===== config.mk =====
export PLATFORM = ihp-sg13g2
export DESIGN_NAME = nasti_lite_io_writer
export DESIGN_NICKNAME = d
export VERILOG_FILES = /design/src/rtl/nasti_lite_pkg.sv /design/src/rtl/nasti_lite_fifo.sv /design/src/rtl/nasti_lite_io_writer.sv
export SDC_FILE = /design/constraint.sdc
export NUM_CORES = 1
export LEC_CHECK = 0
export BUFFER_PORTS_ARGS = -buffer_cell sg13g2_buf_4
export CAP_MARGIN = 20
export CORE_ASPECT_RATIO = 1.1
export CORE_MARGIN = 20
export CORE_UTILIZATION = 50
export DETAILED_ROUTE_END_ITERATION = 7
export PLACE_DENSITY = 0.77
export SETUP_SLACK_MARGIN = 0.05
export SYNTH_ARGS = -nofsm -noshare
export SYNTH_HDL_FRONTEND = slang
export SYNTH_SLANG_ARGS = --single-unit

===== constraint.sdc =====
create_clock -name clk -period 2 [get_ports clk]
set_clock_uncertainty 0.15 [all_clocks]
set_input_delay 0.3 -clock clk [delete_from_list [all_inputs] [get_ports clk]]
set_output_delay 0.3 -clock clk [all_outputs]
set_load 0.02 [all_outputs]

===== src/rtl/nasti_lite_pkg.sv =====
// Shared definitions for the NASTI-lite IO write slave.
//  - B response codes
//  - write FSM state encoding
package nasti_lite_pkg;

    localparam logic [1:0] RESP_OKAY   = 2'b00;
    localparam logic [1:0] RESP_SLVERR = 2'b10;
    localparam logic [1:0] RESP_DECERR = 2'b11;

    typedef enum logic [1:0] {
        ST_IDLE  = 2'd0,
        ST_WRITE = 2'd1,
        ST_RESP  = 2'd2
    } state_e;

endpackage


===== src/rtl/nasti_lite_fifo.sv =====
// Small synchronous FIFO used to buffer the lite AW and W channels.
// Ports:
//  clk, rstn          clock, async active-low reset (empties the FIFO)
//  push, din          write side; ignored while full
//  pop, dout          read side; dout is the head entry, valid while !empty
//  full, empty        status flags
module nasti_lite_fifo #(
    parameter int DEPTH = 2,
    parameter int WIDTH = 8
) (
    input  logic             clk,
    input  logic             rstn,
    input  logic             push,
    input  logic [WIDTH-1:0] din,
    input  logic             pop,
    output logic [WIDTH-1:0] dout,
    output logic             full,
    output logic             empty
);

    localparam int PW = (DEPTH > 1) ? $clog2(DEPTH) : 1;
    localparam logic [PW:0] PTR_ONE = (PW+1)'(1);

    if (DEPTH < 2 || (DEPTH & (DEPTH - 1)) != 0) begin : g_bad_depth
        $fatal(1, "nasti_lite_fifo: DEPTH must be a power of 2 and >= 2");
    end

    logic [WIDTH-1:0] mem [DEPTH];
    // One extra pointer bit distinguishes full from empty when the indices match.
    logic [PW:0]      wptr, rptr;

    assign empty = (wptr == rptr);
    assign full  = (wptr[PW] != rptr[PW]) && (wptr[PW-1:0] == rptr[PW-1:0]);
    assign dout  = mem[rptr[PW-1:0]];

    always_ff @(posedge clk or negedge rstn) begin
        if (!rstn) begin
            wptr <= '0;
            rptr <= '0;
        end else begin
            if (push && !full)
                wptr <= wptr + PTR_ONE;
            if (pop && !empty)
                rptr <= rptr + PTR_ONE;
        end
    end

    always_ff @(posedge clk) begin
        if (push && !full)
            mem[wptr[PW-1:0]] <= din;
    end

endmodule


===== src/rtl/nasti_lite_io_writer.sv =====
// NASTI-lite write slave driving a simple IO register port.
// AW and W are buffered independently, paired in order, and each pair becomes
// one word write on io_*; a single lite B (AW id/user) is returned per pair.
// Ports:
//  clk, rstn                       clock, async active-low reset
//  lite_aw_*                       write address channel (prot/qos/region ignored)
//  lite_w_*                        write data channel (user ignored)
//  lite_b_*                        write response channel
//  io_we/io_addr/io_wdata/io_wstrb IO write request, held until io_ready
//  io_ready, io_err                IO accept strobe and error flag
module nasti_lite_io_writer
    import nasti_lite_pkg::*;
#(
    parameter int                    ID_WIDTH      = 1,
    parameter int                    ADDR_WIDTH    = 8,
    parameter int                    DATA_WIDTH    = 32,
    parameter int                    USER_WIDTH    = 1,
    parameter int                    AW_DEPTH      = 2,
    parameter int                    W_DEPTH       = 2,
    parameter logic [ADDR_WIDTH-1:0] BASE_ADDR     = '0,
    parameter int                    IO_ADDR_WIDTH = 4
) (
    input  logic                      clk,
    input  logic                      rstn,
    input  logic [ID_WIDTH-1:0]       lite_aw_id,
    input  logic [ADDR_WIDTH-1:0]     lite_aw_addr,
    input  logic [2:0]                lite_aw_prot,
    input  logic [3:0]                lite_aw_qos,
    input  logic [3:0]                lite_aw_region,
    input  logic [USER_WIDTH-1:0]     lite_aw_user,
    input  logic                      lite_aw_valid,
    output logic                      lite_aw_ready,
    input  logic [DATA_WIDTH-1:0]     lite_w_data,
    input  logic [DATA_WIDTH/8-1:0]   lite_w_strb,
    input  logic [USER_WIDTH-1:0]     lite_w_user,
    input  logic                      lite_w_valid,
    output logic                      lite_w_ready,
    output logic [ID_WIDTH-1:0]       lite_b_id,
    output logic [1:0]                lite_b_resp,
    output logic [USER_WIDTH-1:0]     lite_b_user,
    output logic                      lite_b_valid,
    input  logic                      lite_b_ready,
    output logic                      io_we,
    output logic [IO_ADDR_WIDTH-1:0]  io_addr,
    output logic [DATA_WIDTH-1:0]     io_wdata,
    output logic [DATA_WIDTH/8-1:0]   io_wstrb,
    input  logic                      io_ready,
    input  logic                      io_err
);

    if (DATA_WIDTH != 32 && DATA_WIDTH != 64) begin : g_bad_dw
        $fatal(1, "nasti_lite_io_writer: DATA_WIDTH must be 32 or 64");
    end
    if (USER_WIDTH < 1) begin : g_bad_uw
        $fatal(1, "nasti_lite_io_writer: USER_WIDTH must be > 0");
    end

    localparam int BYTES    = DATA_WIDTH / 8;
    localparam int OFF_BITS = $clog2(BYTES);
    localparam int AWE_W    = ID_WIDTH + ADDR_WIDTH + USER_WIDTH;
    localparam int WE_W     = DATA_WIDTH + BYTES;

    // Window bounds carry one extra bit so a window ending at the top of the
    // address space does not wrap to zero.
    localparam logic [ADDR_WIDTH:0] BASE_X  = {1'b0, BASE_ADDR};
    localparam logic [ADDR_WIDTH:0] LIMIT_X =
        BASE_X + (ADDR_WIDTH+1)'((2**IO_ADDR_WIDTH) * BYTES);

    logic                  unused_inputs;
    assign unused_inputs = ^{lite_aw_prot, lite_aw_qos, lite_aw_region, lite_w_user};

    // ---------------- channel buffers ----------------
    logic [AWE_W-1:0]      aw_head;
    logic [WE_W-1:0]       w_head;
    logic                  aw_full, aw_empty, w_full, w_empty;
    logic                  pop;

    nasti_lite_fifo #(.DEPTH(AW_DEPTH), .WIDTH(AWE_W)) u_aw_fifo (
        .clk   (clk),
        .rstn  (rstn),
        .push  (lite_aw_valid),
        .din   ({lite_aw_id, lite_aw_addr, lite_aw_user}),
        .pop   (pop),
        .dout  (aw_head),
        .full  (aw_full),
        .empty (aw_empty)
    );

    nasti_lite_fifo #(.DEPTH(W_DEPTH), .WIDTH(WE_W)) u_w_fifo (
        .clk   (clk),
        .rstn  (rstn),
        .push  (lite_w_valid),
        .din   ({lite_w_data, lite_w_strb}),
        .pop   (pop),
        .dout  (w_head),
        .full  (w_full),
        .empty (w_empty)
    );

    assign lite_aw_ready = !aw_full;
    assign lite_w_ready  = !w_full;

    logic [ID_WIDTH-1:0]   aw_id;
    logic [ADDR_WIDTH-1:0] aw_addr;
    logic [USER_WIDTH-1:0] aw_user;
    assign {aw_id, aw_addr, aw_user} = aw_head;

    // ---------------- decode ----------------
    logic [ADDR_WIDTH:0]   addr_x, offs;
    logic                  in_range, go_write, have_pair;

    assign addr_x    = {1'b0, aw_addr};
    assign in_range  = (addr_x >= BASE_X) && (addr_x < LIMIT_X);
    assign offs      = addr_x - BASE_X;
    assign go_write  = in_range && (w_head[BYTES-1:0] != '0);
    assign have_pair = !aw_empty && !w_empty;

    // IO request comes straight from the FIFO heads, which only move on pop.
    assign io_addr   = IO_ADDR_WIDTH'(offs >> OFF_BITS);
    assign io_wdata  = w_head[WE_W-1:BYTES];
    assign io_wstrb  = w_head[BYTES-1:0];

    // ---------------- FSM ----------------
    state_e     state, state_nxt;
    logic       load_b;
    logic [1:0] resp_nxt;

    always_comb begin
        state_nxt = state;
        pop       = 1'b0;
        load_b    = 1'b0;
        resp_nxt  = RESP_OKAY;
        case (state)
            ST_IDLE: begin
                if (have_pair) begin
                    if (go_write) begin
                        state_nxt = ST_WRITE;
                    end else begin
                        // Decode error or empty strobe: answer without touching IO.
                        pop       = 1'b1;
                        load_b    = 1'b1;
                        resp_nxt  = in_range ? RESP_OKAY : RESP_DECERR;
                        state_nxt = ST_RESP;
                    end
                end
            end
            ST_WRITE: begin
                if (io_ready) begin
                    pop       = 1'b1;
                    load_b    = 1'b1;
                    resp_nxt  = io_err ? RESP_SLVERR : RESP_OKAY;
                    state_nxt = ST_RESP;
                end
            end
            ST_RESP: begin
                if (lite_b_ready)
                    state_nxt = ST_IDLE;
            end
            default: state_nxt = ST_IDLE;
        endcase
    end

    always_ff @(posedge clk or negedge rstn) begin
        if (!rstn) begin
            state       <= ST_IDLE;
            lite_b_id   <= '0;
            lite_b_resp <= RESP_OKAY;
            lite_b_user <= '0;
        end else begin
            state <= state_nxt;
            if (load_b) begin
                lite_b_id   <= aw_id;
                lite_b_resp <= resp_nxt;
                lite_b_user <= aw_user;
            end
        end
    end

    assign io_we        = (state == ST_WRITE);
    assign lite_b_valid = (state == ST_RESP);

endmodule

==> results of run 1 <==
routing by layer:
layer	routed length [um]	vias to the layer above
Metal5	0	-
Metal4	26	0
Metal3	6030	10
Metal2	8250	1334
Metal1	-	1652
area by class of cell:
type	instances	area, um2
inverters	2	10.9
repair buffers	171	2400
multi-input cells	194	3050
tie cells	88	639
fillers	682	4710
flip-flops and latches	102	5000
clock buffers	17	392
clock inverters	10	54.4
power by group through the flow:
stage | sequential (mW) | combinational, mW | clock, mW
floorplan | 4.51 | 2.57 | 0
global route | 4.69 | 4.01 | 1.23
finish | 4.60 | 3.72 | 1.12
global placement | 4.59 | 3.65 | 0
CTS | 4.61 | 3.74 | 1.15
detailed placement | 4.64 | 3.69 | 0
metrics by stage:
step                hold WS [ns]  instance area (um2)
finish                    0.0256                11500
global route             0.00432                11500
CTS                     0.000235                11000
detailed placement         0.128                10300
global placement           0.125                10300
floorplan                  0.114                 8990
state kept, by name (all words and copies together) (netlist names):
register	flops
lite_b_id	1
lite_b_resp	2
lite_b_user	1
state	2
u_aw_fifo.mem	16
u_aw_fifo.rptr	2
u_aw_fifo.wptr	2
u_w_fifo.mem	72
u_w_fifo.rptr	2
u_w_fifo.wptr	2
kinds of logic (layout without fill, tap and decap cells):
group | count (synthesis) | count (layout)
multiplexers | 134 | 134
flip-flops | 102 | 102
AND/OR/NAND/NOR | 36 | 36
buffers and inverters | 22 | 200
AO/OA/AOI/OAI | 14 | 14
XOR/XNOR | 10 | 10
other | 1 | 88
placed cells by master (no fill, tap or decap), types with 7 or more instances in the layout:
master / instances
buf_1: 22
buf_4: 100
buf_8: 17
dfrbpq_1: 102
dlygate4sd3_1: 46
inv_1: 12
mux2_1: 134
nand2b_1: 7
nand3_1: 8
tiehi: 88
xnor2_1: 9
worst min-delay path by stage:
stage,startpoint,to,slack (ns)
2_1_floorplan,u_w_fifo.rptr[1]$_DFFE_PN0P_,u_w_fifo.rptr[1]$_DFFE_PN0P_,0.11
3_3_place_gp,u_w_fifo.rptr[1]$_DFFE_PN0P_,u_w_fifo.rptr[1]$_DFFE_PN0P_,0.13
3_5_place_dp,u_w_fifo.rptr[1]$_DFFE_PN0P_,u_w_fifo.rptr[1]$_DFFE_PN0P_,0.13
4_1_cts,lite_w_data[13],u_w_fifo.mem[1][17]$_DFFE_PP_,0.0002
5_1_grt,lite_w_data[12],u_w_fifo.mem[0][16]$_DFFE_PP_,0.004
6_report,lite_w_data[12],u_w_fifo.mem[1][16]$_DFFE_PP_,0.03
what timing repair did:
action,CTS,global route
hold endpoints to repair,17,64
endpoints found under the setup margin,6,6
setup buffers,0,0
hold buffers,14,32
gates resized for setup,1,1
==> results by group, run 1 <==
Clock network
  • # H-tree levels: 4
  • Clock buffer count from CTS: 17
  • Clk slew on worst S/H paths: around 0.040 ns
  • Root Buffer: buf_4
  • Skew-Pair Late Insertion Delay: 0.33 ns
  • TritonCTS clock tree: built
  • Max Buffers Root-to-Sink: 2
  • Clock sinks: around 100

STA
  • Min setup slack post-route: 0.192 ns
  • Hold Fails Final Rpt: 0
  • Max-slew headroom: 89.6%
  • Peak Freq: 553 MHz
  • Unrepaired setup endpoints after global routing: true
  • Max-fanout violation count: 1
  • Worst Tran Pin Value: between 0.2 and 0.3 ns
  • Fin crit period: around 1.8 ns
  • Final slew viol count: 0
  • Final setup fails: 0
  • Final worst path period share: approximately nine tenths
  • Setup TNS Final: 0 ns

Yosys
  • XOR/XNOR Fraction of Synth Area: 1.74%
  • Yosys cell types: 28
  • Synth area leader: dfrbpq_1
  • Yosys warnings: 1
  • Post-synthesis sequential area ratio: between 50% and 60%
  • Syn Inst Count: around 320
  • Ranking of synthesized cells by area: dfrbpq_1 60%, mux2_1 29%, buf_8 2.3%
  • Avg Synthesized Cell Area: around 26 um2
  • Cell area after synthesis: 8360 um2
  • Multiplexer share of the synthesized area: between 20 and 30%
  • Post-synthesis simple-gate area fraction: under 10%
  • Count leader, synth: mux2_1
  • Primary FF master, synth: dfrbpq_1
  • Synth top cells by count: 134 x mux2_1, 102 x dfrbpq_1, 9 x buf_1, 9 x xnor2_1
  • Complex-gate fraction of the synthesized area: under 10%
  • Top cell type's share of synthesized area: between 50% and 60%
  • Largest family of logic cells by synthesized area: multiplexers
  • Flops & latches, synth: between 100 and 150

Worst setup path
  • WP depth: 4
  • CP Launch Type: flop
  • Buf/Inv on CP: 3
  • Worst r2r dst: u_w_fifo.mem[0][16]$_DFFE_PP_
  • R2r setup slk: roughly 0.42 ns
  • Arrival time of the worst setup path: roughly 1.4 ns
  • R2R cell count: 7
  • Crit path max-delay family: buffers and inverters
  • CP required: between 1.5 and 2 ns
  • Worst path cell trace: buf_1 -> buf_1 -> mux2_1 -> buf_4
  • Crit Path Category: flop to output pin
  • CP max stage delay: 0.27 ns
  • Crit path capture: io_wdata[25]
  • Crit path top cell by count: buf_1
  • Worst R2R Start: u_w_fifo.wptr[1]$_DFFE_PN0P_
  • Crit path max fanout: 8
  • Critical Path Start: u_w_fifo.rptr[0]$_DFFE_PN0P_
  • Slowest cell on the critical path: buf_1
  • Worst setup EP type: output pin

Power and ir drop
  • Switching share of power: 25.4%
  • Sw power: between 2 and 2.5 mW
  • Seq pwr share: 48.8%
  • Leakage power: approximately 400 nW
  • Int Power: 7.04 mW
  • Clock Power Share: a little under an eighth
  • Comb pwr share: between 30% and 40%
  • P per Cell Area: approximately 820 nW/um2
  • Power, Total: around 9.4 mW
  • Max VDD drop: 0.0112 V

Placement
  • GPL Wtd Cong: 0.515
  • Dpl ws: around 0.40 ns
  • Cells after DPL: between 500 and 600
  • Hpwl dp: around 11000 um
  • PortBufs: 98

Floorplanning
  • Die width: 163 um
  • Die Y: approximately 180 um
  • TAP cells: 0
  • Initial Utilization: 51.4%
  • I/O pin cnt: roughly 110
  • Core Area: 16300 um2
  • DIE AREA: 28700 um2
  • Num rows: 35

GRT
  • Vias in the first global route: around 3300
  • First-pass GRT wire length: 21800 um
  • Metal2 Use GR: between 15 and 20%
  • GR Util Metal3: between 10% and 20%
  • Metal4 usage: 0%
  • GRT Overall Usage: approximately 6.8%
  • Global routing's busiest layer: Metal2
  • Total congestion overflow: 0
  • Largest net degree at the start of global routing: 17
  • Initial antenna violation count: 0

Routing
  • DRC Markers: 0
  • Antenna-violating nets left: 0
  • Drt wl/cell: between 20 and 25 um
  • Via density: about 5
  • Vias: about 3000
  • DR pass1 iterations: 4
  • DRT Wirelength: ~14000 um
  • Iter 0 DRT Violations: 79

Layout
  • Area growth, synth to finish: 38.1%
  • Layout cell share with drive strength beyond 1: roughly a fifth
  • Fin cells: slightly below 600
  • ANT cells: 0
  • Final design utilization: 71.0%
  • Final nets: 641

Status
  • Failing checks: max-fanout violations
  • Status: finished, violations left

Min path
  • Min-Delay Path Depth: 2
  • HP Class: input pin to flop

Run
  • Max cap viols: 0
(Power assumes the default switching activity.)
==> run 2: changes to the inputs <==
CORE_MARGIN = 18   (was 20)
CORE_UTILIZATION = 44   (was 50)
PLACE_DENSITY = 0.69   (was 0.77)
==> results by group, run 2 (synthesis gave the netlist of run 1 again) <==
Worst setup path
  • Arrival time of the worst setup path: 1.34 ns (-0.02 ns)
  • Buf/Inv on CP: 3 (unchanged)
  • CP max stage delay: 0.25 ns (-0.02 ns)
  • Crit path max-delay family: buffers and inverters
  • Crit path max fanout: 8 (unchanged)
  • CP required: 1.55 ns (about the same)
  • R2r setup slk: 0.38 ns (-0.04 ns)
  • Worst R2R Start: u_w_fifo.wptr[1]$_DFFE_PN0P_
  • R2R cell count: 7 (unchanged)
  • CP Launch Type: flop
  • Slowest cell on the critical path: dfrbpq_1
  • Crit Path Category: flop to output pin
  • Worst path cell trace: buf_1 -> buf_1 -> mux2_1 -> buf_4
  • Worst r2r dst: u_w_fifo.mem[0][15]$_DFFE_PP_
  • Crit path top cell by count: buf_1
  • Worst setup EP type: output pin

Layout
  • ANT cells: 0 (unchanged)
  • Most common cell after layout, fill and taps aside: mux2_1
  • Final nets: 591 (-7.8%)
  • Most frequent cells in the layout: 134 x mux2_1, 102 x dfrbpq_1, 99 x buf_4
  • Largest register FFs: 72 (unchanged)
  • Layout cell share with drive strength beyond 1: 23.4% (+2.5 points)
  • Final design utilization: 59.0% (-12 points)
  • Area growth, synth to finish: 32.9%

Placement
  • Dpl ws: 0.335 ns (-0.0673 ns)
  • Hpwl dp: 11000 um (+1.4%)
  • GPL Wtd Cong: 0.514 (about the same)
  • PortBufs: 98 (unchanged)

STA
  • Max-slew headroom: 86.1% (-3.5 points)
  • Min setup slack post-route: 0.212 ns (+0.0193 ns)
  • Final worst path period share: 89.4% (-0.96 points)
  • Hold Fails Final Rpt: 0 (unchanged)
  • Final setup fails: 0 (unchanged)
  • Peak Freq: 559 MHz (+1.1%)
  • Setup TNS Final: 0 ns (unchanged)
  • Max-fanout violation count: 1 (unchanged)
  • Fin crit period: 1.79 ns (-0.0193 ns)
  • Unrepaired setup endpoints after global routing: false
  • Final slew viol count: 0 (unchanged)
  • Worst Tran Pin Value: 0.348 ns (+0.0868 ns)

Routing
  • DRT Wirelength: 13800 um (-3.2%)
  • Top layer in use: Metal4
  • DR WL Metal3: 5870 um (-2.6%)
  • Vias: 2804 (-6.4%)
  • DRC Markers: 0 (unchanged)
  • Antenna-violating nets left: 0 (unchanged)
  • Via density: 5.25 (+2.4%)
  • Drt wl/cell: 25.9 um (+5.9%)
  • DR pass1 iterations: 4 (unchanged)
  • Metal4 WL post-DR: 81 um (+210%)
  • Iter 0 DRT Violations: 104 (+32%)
  • Metal2 wire length: 7900 um (-4.3%)

Min path
  • Min-Delay Path Depth: 3 (+1)
  • Hold endpoint: lite_b_resp[1]$_DFFE_PN0P_
  • HP Class: input pin to flop
  • Hold path startpoint: io_err

GRT
  • GRT Overall Usage: 6.46% (-0.31 points)
  • Vias in the first global route: 3183 (-2.5%)
  • Initial antenna violation count: 0 (unchanged)
  • First-pass GRT wire length: 21900 um (+0.63%)
  • Total congestion overflow: 0 (unchanged)
  • Largest net degree at the start of global routing: 17 (unchanged)

Power and ir drop
  • Comb pwr share: 36.2% (-3.2 points)
  • Seq pwr share: 45.9% (-2.9 points)
  • Max VDD drop: 0.00585 V (-48%)
  • Leakage power: 578 nW (+46%)
  • Sw power: 2.46 mW (+2.7%)
  • Switching share of power: 24.5% (-0.86 points)
  • Clock Power Share: 17.9% (+6.1 points)
  • Power, Total: 10.0 mW (+6.3%)
  • Int Power: 7.57 mW (+7.6%)
  • P per Cell Area: 903 nW/um2 (+10%)

Status
  • Status: finished, violations left
  • Failing checks: max-fanout violations

Clock network
  • # H-tree levels: 4 (unchanged)
  • Clk slew on worst S/H paths: 0.03 ns (about the same)
  • CTS Hold Bufs: 0 (-14)
  • Max Buffers Root-to-Sink: 2 (unchanged)
  • Root Buffer: buf_8
  • Clock buffer count from CTS: 17 (unchanged)
  • Skew-Pair Late Insertion Delay: 0.29 ns (-0.04 ns)
  • Clock sinks: 102 (unchanged)
  • TritonCTS clock tree: built

Floorplanning
  • Initial Utilization: 44.4% (-7.0 points)
  • Core Area: 18800 um2 (+16%)
  • Die width: 167 um (+2.5%)
  • DIE AREA: 30200 um2 (+5.4%)
  • Die Y: 181 um (+2.8%)
  • Num rows: 38 (+8.6%)
  • TAP cells: 0 (unchanged)
  • I/O pin cnt: 113 (unchanged)

Run
  • Max cap viols: 0 (unchanged)
[run 2: cell types whose count changed in the layout (fill, tap and decap cells not counted), sizes merged]
cell	before	now
buf	142	138
dlygate4sd3	46	0
[run 2: cell type report]
cell class	count	area (um2)
flip-flops and latches	102	5000
inverters	2	10.9
clock inverters	10	54.4
clock buffers	17	749
fillers	919	7710
repair buffers	121	1610
multi-input cells	194	3050
tie cells	88	639
[run 2: worst max path at each step]
stage	to	startpoint	slack, ns	depth (start not counted)
after floorplan	u_w_fifo.mem[0][0]$_DFFE_PP_	u_w_fifo.wptr[1]$_DFFE_PN0P_	0.68	7
after global placement	u_w_fifo.mem[0][18]$_DFFE_PP_	u_w_fifo.wptr[1]$_DFFE_PN0P_	0.40	7
after detailed placement	u_w_fifo.mem[0][15]$_DFFE_PP_	u_w_fifo.rptr[0]$_DFFE_PN0P_	0.33	7
after CTS	io_wdata[27]	u_w_fifo.rptr[0]$_DFFE_PN0P_	0.08	4
after global routing	io_wdata[8]	u_w_fifo.rptr[0]$_DFFE_PN0P_	0.09	4
final	io_wdata[8]	u_w_fifo.rptr[0]$_DFFE_PN0P_	0.21	4
[run 2: worst register-to-register path, delay by kind of cell, from the launching register on]
kind / cells / stage delay (ns)
XOR/XNOR: 1 / 0.19
buffers and inverters: 2 / 0.41
flip-flops: 1 / 0.19
multiplexers: 1 / 0.22
AND/OR/NAND/NOR: 3 / 0.35
[run 2: power groups by stage]
stage	logic [mW]	clock network (mW)	registers (mW)
floorplan	2.57	0	4.51
global placement	3.63	0	4.60
detailed placement	3.67	0	4.65
CTS	3.70	1.83	4.62
global route	3.93	1.90	4.70
finish	3.63	1.79	4.61
[run 2: through the flow]
stage	std cells	instance area (um2)	hold WS, ns
after floorplan	406	8990	0.114
after global placement	507	10300	0.126
after detailed placement	507	10300	0.126
after CTS	534	11100	0.0208
after global routing	534	11100	0.0271
final	534	11100	0.0353
[run 2: timing repair]
| item | in CTS | in global routing |
|---|---|---|
| resized for setup | 0 | 2 |
| setup buffers | 0 | 0 |
| setup endpoints to repair | 0 | 16 |
[run 2: per-layer routing]
| metal | vias up | global-route usage [%] |
|---|---|---|
| Metal4 | 0 | 0 |
| Metal5 | - | 0 |
| Metal3 | 21 | 9.61 |
| Metal1 | 1547 | - |
| Metal2 | 1236 | 17.1 |
==> run 3: changes to the inputs <==
SYNTH_HIERARCHICAL = 1   (was unset)
==> results by group, run 3 <==
Floorplanning
  • I/O pin cnt: 113 (unchanged)
  • TAP cells: 0 (unchanged)
  • DIE AREA: 30700 um2 (+1.5%)
  • Die width: 169 um (+0.75%)
  • Initial Utilization: 44.9% (+0.52 points)
  • Num rows: 38 (unchanged)
  • Die Y: 182 um (+0.76%)
  • Core Area: 19000 um2 (+0.73%)

Placement
  • GPL Wtd Cong: 0.542 (+5.5%)
  • DP Area: 10400 um2 (+1.2%)
  • PortBufs: 98 (unchanged)
  • Hpwl dp: 10900 um (-1.0%)

Status
  • Status: finished, violations left
  • Failing checks: max-fanout violations

Clock network
  • TritonCTS clock tree: built
  • Root Buffer: buf_8
  • Skew-Pair Late Insertion Delay: 0.29 ns (about the same)
  • CTS Hold Bufs: 0 (unchanged)
  • Max Buffers Root-to-Sink: 2 (unchanged)
  • Clock sinks: 102 (unchanged)
  • # H-tree levels: 4 (unchanged)
  • Clk slew on worst S/H paths: 0.03 ns (about the same)
  • Clock buffer count from CTS: 17 (unchanged)

Layout
  • Most frequent cells in the layout: 132 x mux2_1, 102 x dfrbpq_1, 99 x buf_4
  • Post-route cell area: 11200 um2 (+1.1%)
  • ANT cells: 0 (unchanged)
  • Most common cell after layout, fill and taps aside: mux2_1
  • Area growth, synth to finish: 31.8%
  • Largest register FFs: 72 (unchanged)
  • Layout cell share with drive strength beyond 1: 24.5% (+1.1 points)
  • Final nets: 604 (+2.2%)

GRT
  • Vias in the first global route: 3253 (+2.2%)
  • First-pass GRT wire length: 21900 um (-0.23%)
  • Largest net degree at the start of global routing: 17 (unchanged)
  • GRT Overall Usage: 6.44% (-0.024 points)
  • Total congestion overflow: 0 (unchanged)
  • Initial antenna violation count: 0 (unchanged)

Worst setup path
  • CP Launch Type: flop
  • Worst path cell trace: buf_2 -> buf_1 -> buf_2 -> mux2_1 -> buf_4
  • Crit Path Category: flop to output pin
  • Worst setup EP type: output pin
  • CP required: 1.55 ns (about the same)
  • CP max stage delay: 0.23 ns (-0.02 ns)
  • Crit path max fanout: 8 (unchanged)
  • Arrival time of the worst setup path: 1.31 ns (-0.03 ns)
  • Slowest cell on the critical path: dfrbpq_1
  • Crit path top cell by count: buf_2

Yosys
  • Yosys warnings: 5 (+4)
  • Cell area after synthesis: 8520 um2 (+1.9%)
  • Syn Inst Count: 328 (+2.8%)
  • Avg Synthesized Cell Area: 26.0 um2 (-0.89%)

STA
  • Hold Fails Final Rpt: 0 (unchanged)
  • Fin crit period: 1.76 ns (-0.0250 ns)
  • Worst Tran Pin Value: 0.272 ns (-0.0766 ns)
  • Setup TNS Final: 0 ns (unchanged)
  • Final slew viol count: 0 (unchanged)
  • Max-slew headroom: 89.2% (+3.1 points)
  • Unrepaired setup endpoints after global routing: false
  • Max-fanout violation count: 1 (unchanged)
  • Final setup fails: 0 (unchanged)
  • Final worst path period share: 88.2% (-1.3 points)
  • Peak Freq: 567 MHz (+1.4%)

Routing
  • Antenna-violating nets left: 0 (unchanged)
  • Via density: 5.16 (-1.7%)
  • Iter 0 DRT Violations: 92 (-12%)
  • DR pass1 iterations: 6 (+2)
  • Drt wl/cell: 25.6 um (-1.4%)
  • Vias: 2822 (+0.64%)
  • DRT Wirelength: 14000 um (+1.0%)
  • DRC Markers: 0 (unchanged)

Power and ir drop
  • P per Cell Area: 896 nW/um2 (-0.75%)
  • Max VDD drop: 0.00739 V (+26%)
  • Power, Total: 10.1 mW (+0.32%)
  • Leakage power: 576 nW (-0.22%)

Min path
  • HP Class: input pin to async pin

Run
  • Max cap viols: 0 (unchanged)
[run 3: timing repair]
action / 4_1_cts / 5_1_grt
setup endpoints to repair: 0 / 1
hold endpoints to repair: 0 / 0
gates resized for setup: 0 / 1
setup buffers: 0 / 0
[run 3: layer usage]
layer,vias up,track usage (%),wire length [um]
Metal1,1577,-,-
Metal5,-,0,0
Metal3,8,10.2,6340
Metal4,0,0,60
Metal2,1237,16.2,7590
[run 3: power by group]
group | internal, mW | switching [mW]
combinational | 2.15 | 1.51
sequential | 4.21 | 0.381
clock | 1.21 | 0.600
[run 3: critical path: cells and delay by family, from the launching register on]
kind / cells / cell delay [ns]
buffers and inverters: 4 / 0.59
DFF: 1 / 0.23
muxes: 1 / 0.20
[run 3: layout make-up]
class	count	area [um2]
Fill cell	934	7730
Timing Repair Buffer	124	1630
Inverter	10	54.4
Clock buffer	17	749
Sequential cell	102	5000
Clock inverter	10	54.4
Multi-Input combinational cell	196	3110
Tie cell	88	639
[run 3: worst paths after layout]
path,startpoint,endpoint,slack [ns],cells past startpoint
max,u_w_fifo/rptr[0]$_DFFE_PN0P_,io_wdata[15],0.24,5
min,rstn,lite_b_user$_DFFE_PN0P_,0.04,1
max reg2reg,u_w_fifo/rptr[0]$_DFFE_PN0P_,u_aw_fifo/rptr[0]$_DFFE_PN0P_,0.29,9
min reg2reg,lite_b_resp[0]$_DFFE_PN0P_,lite_b_resp[0]$_DFFE_PN0P_,0.15,2
max in group asynchronous,rstn,u_w_fifo/rptr[1]$_DFFE_PN0P_,1.19,3
min in group clk,lite_w_data[15],u_w_fifo/mem[0][19]$_DFFE_PP_,0.05,2
[run 3: stage by stage]
step	hold WS [ns]	worst slack (ns)	std cells	utilization [%]
6_report	0.0432	0.237	547	59.2
5_1_grt	0.0128	0.126	547	59.2
4_1_cts	0.0254	0.112	547	59.2
3_5_place_dp	0.143	0.298	520	55.0
3_3_place_gp	0.135	0.321	520	55.0
2_1_floorplan	0.115	0.351	414	-
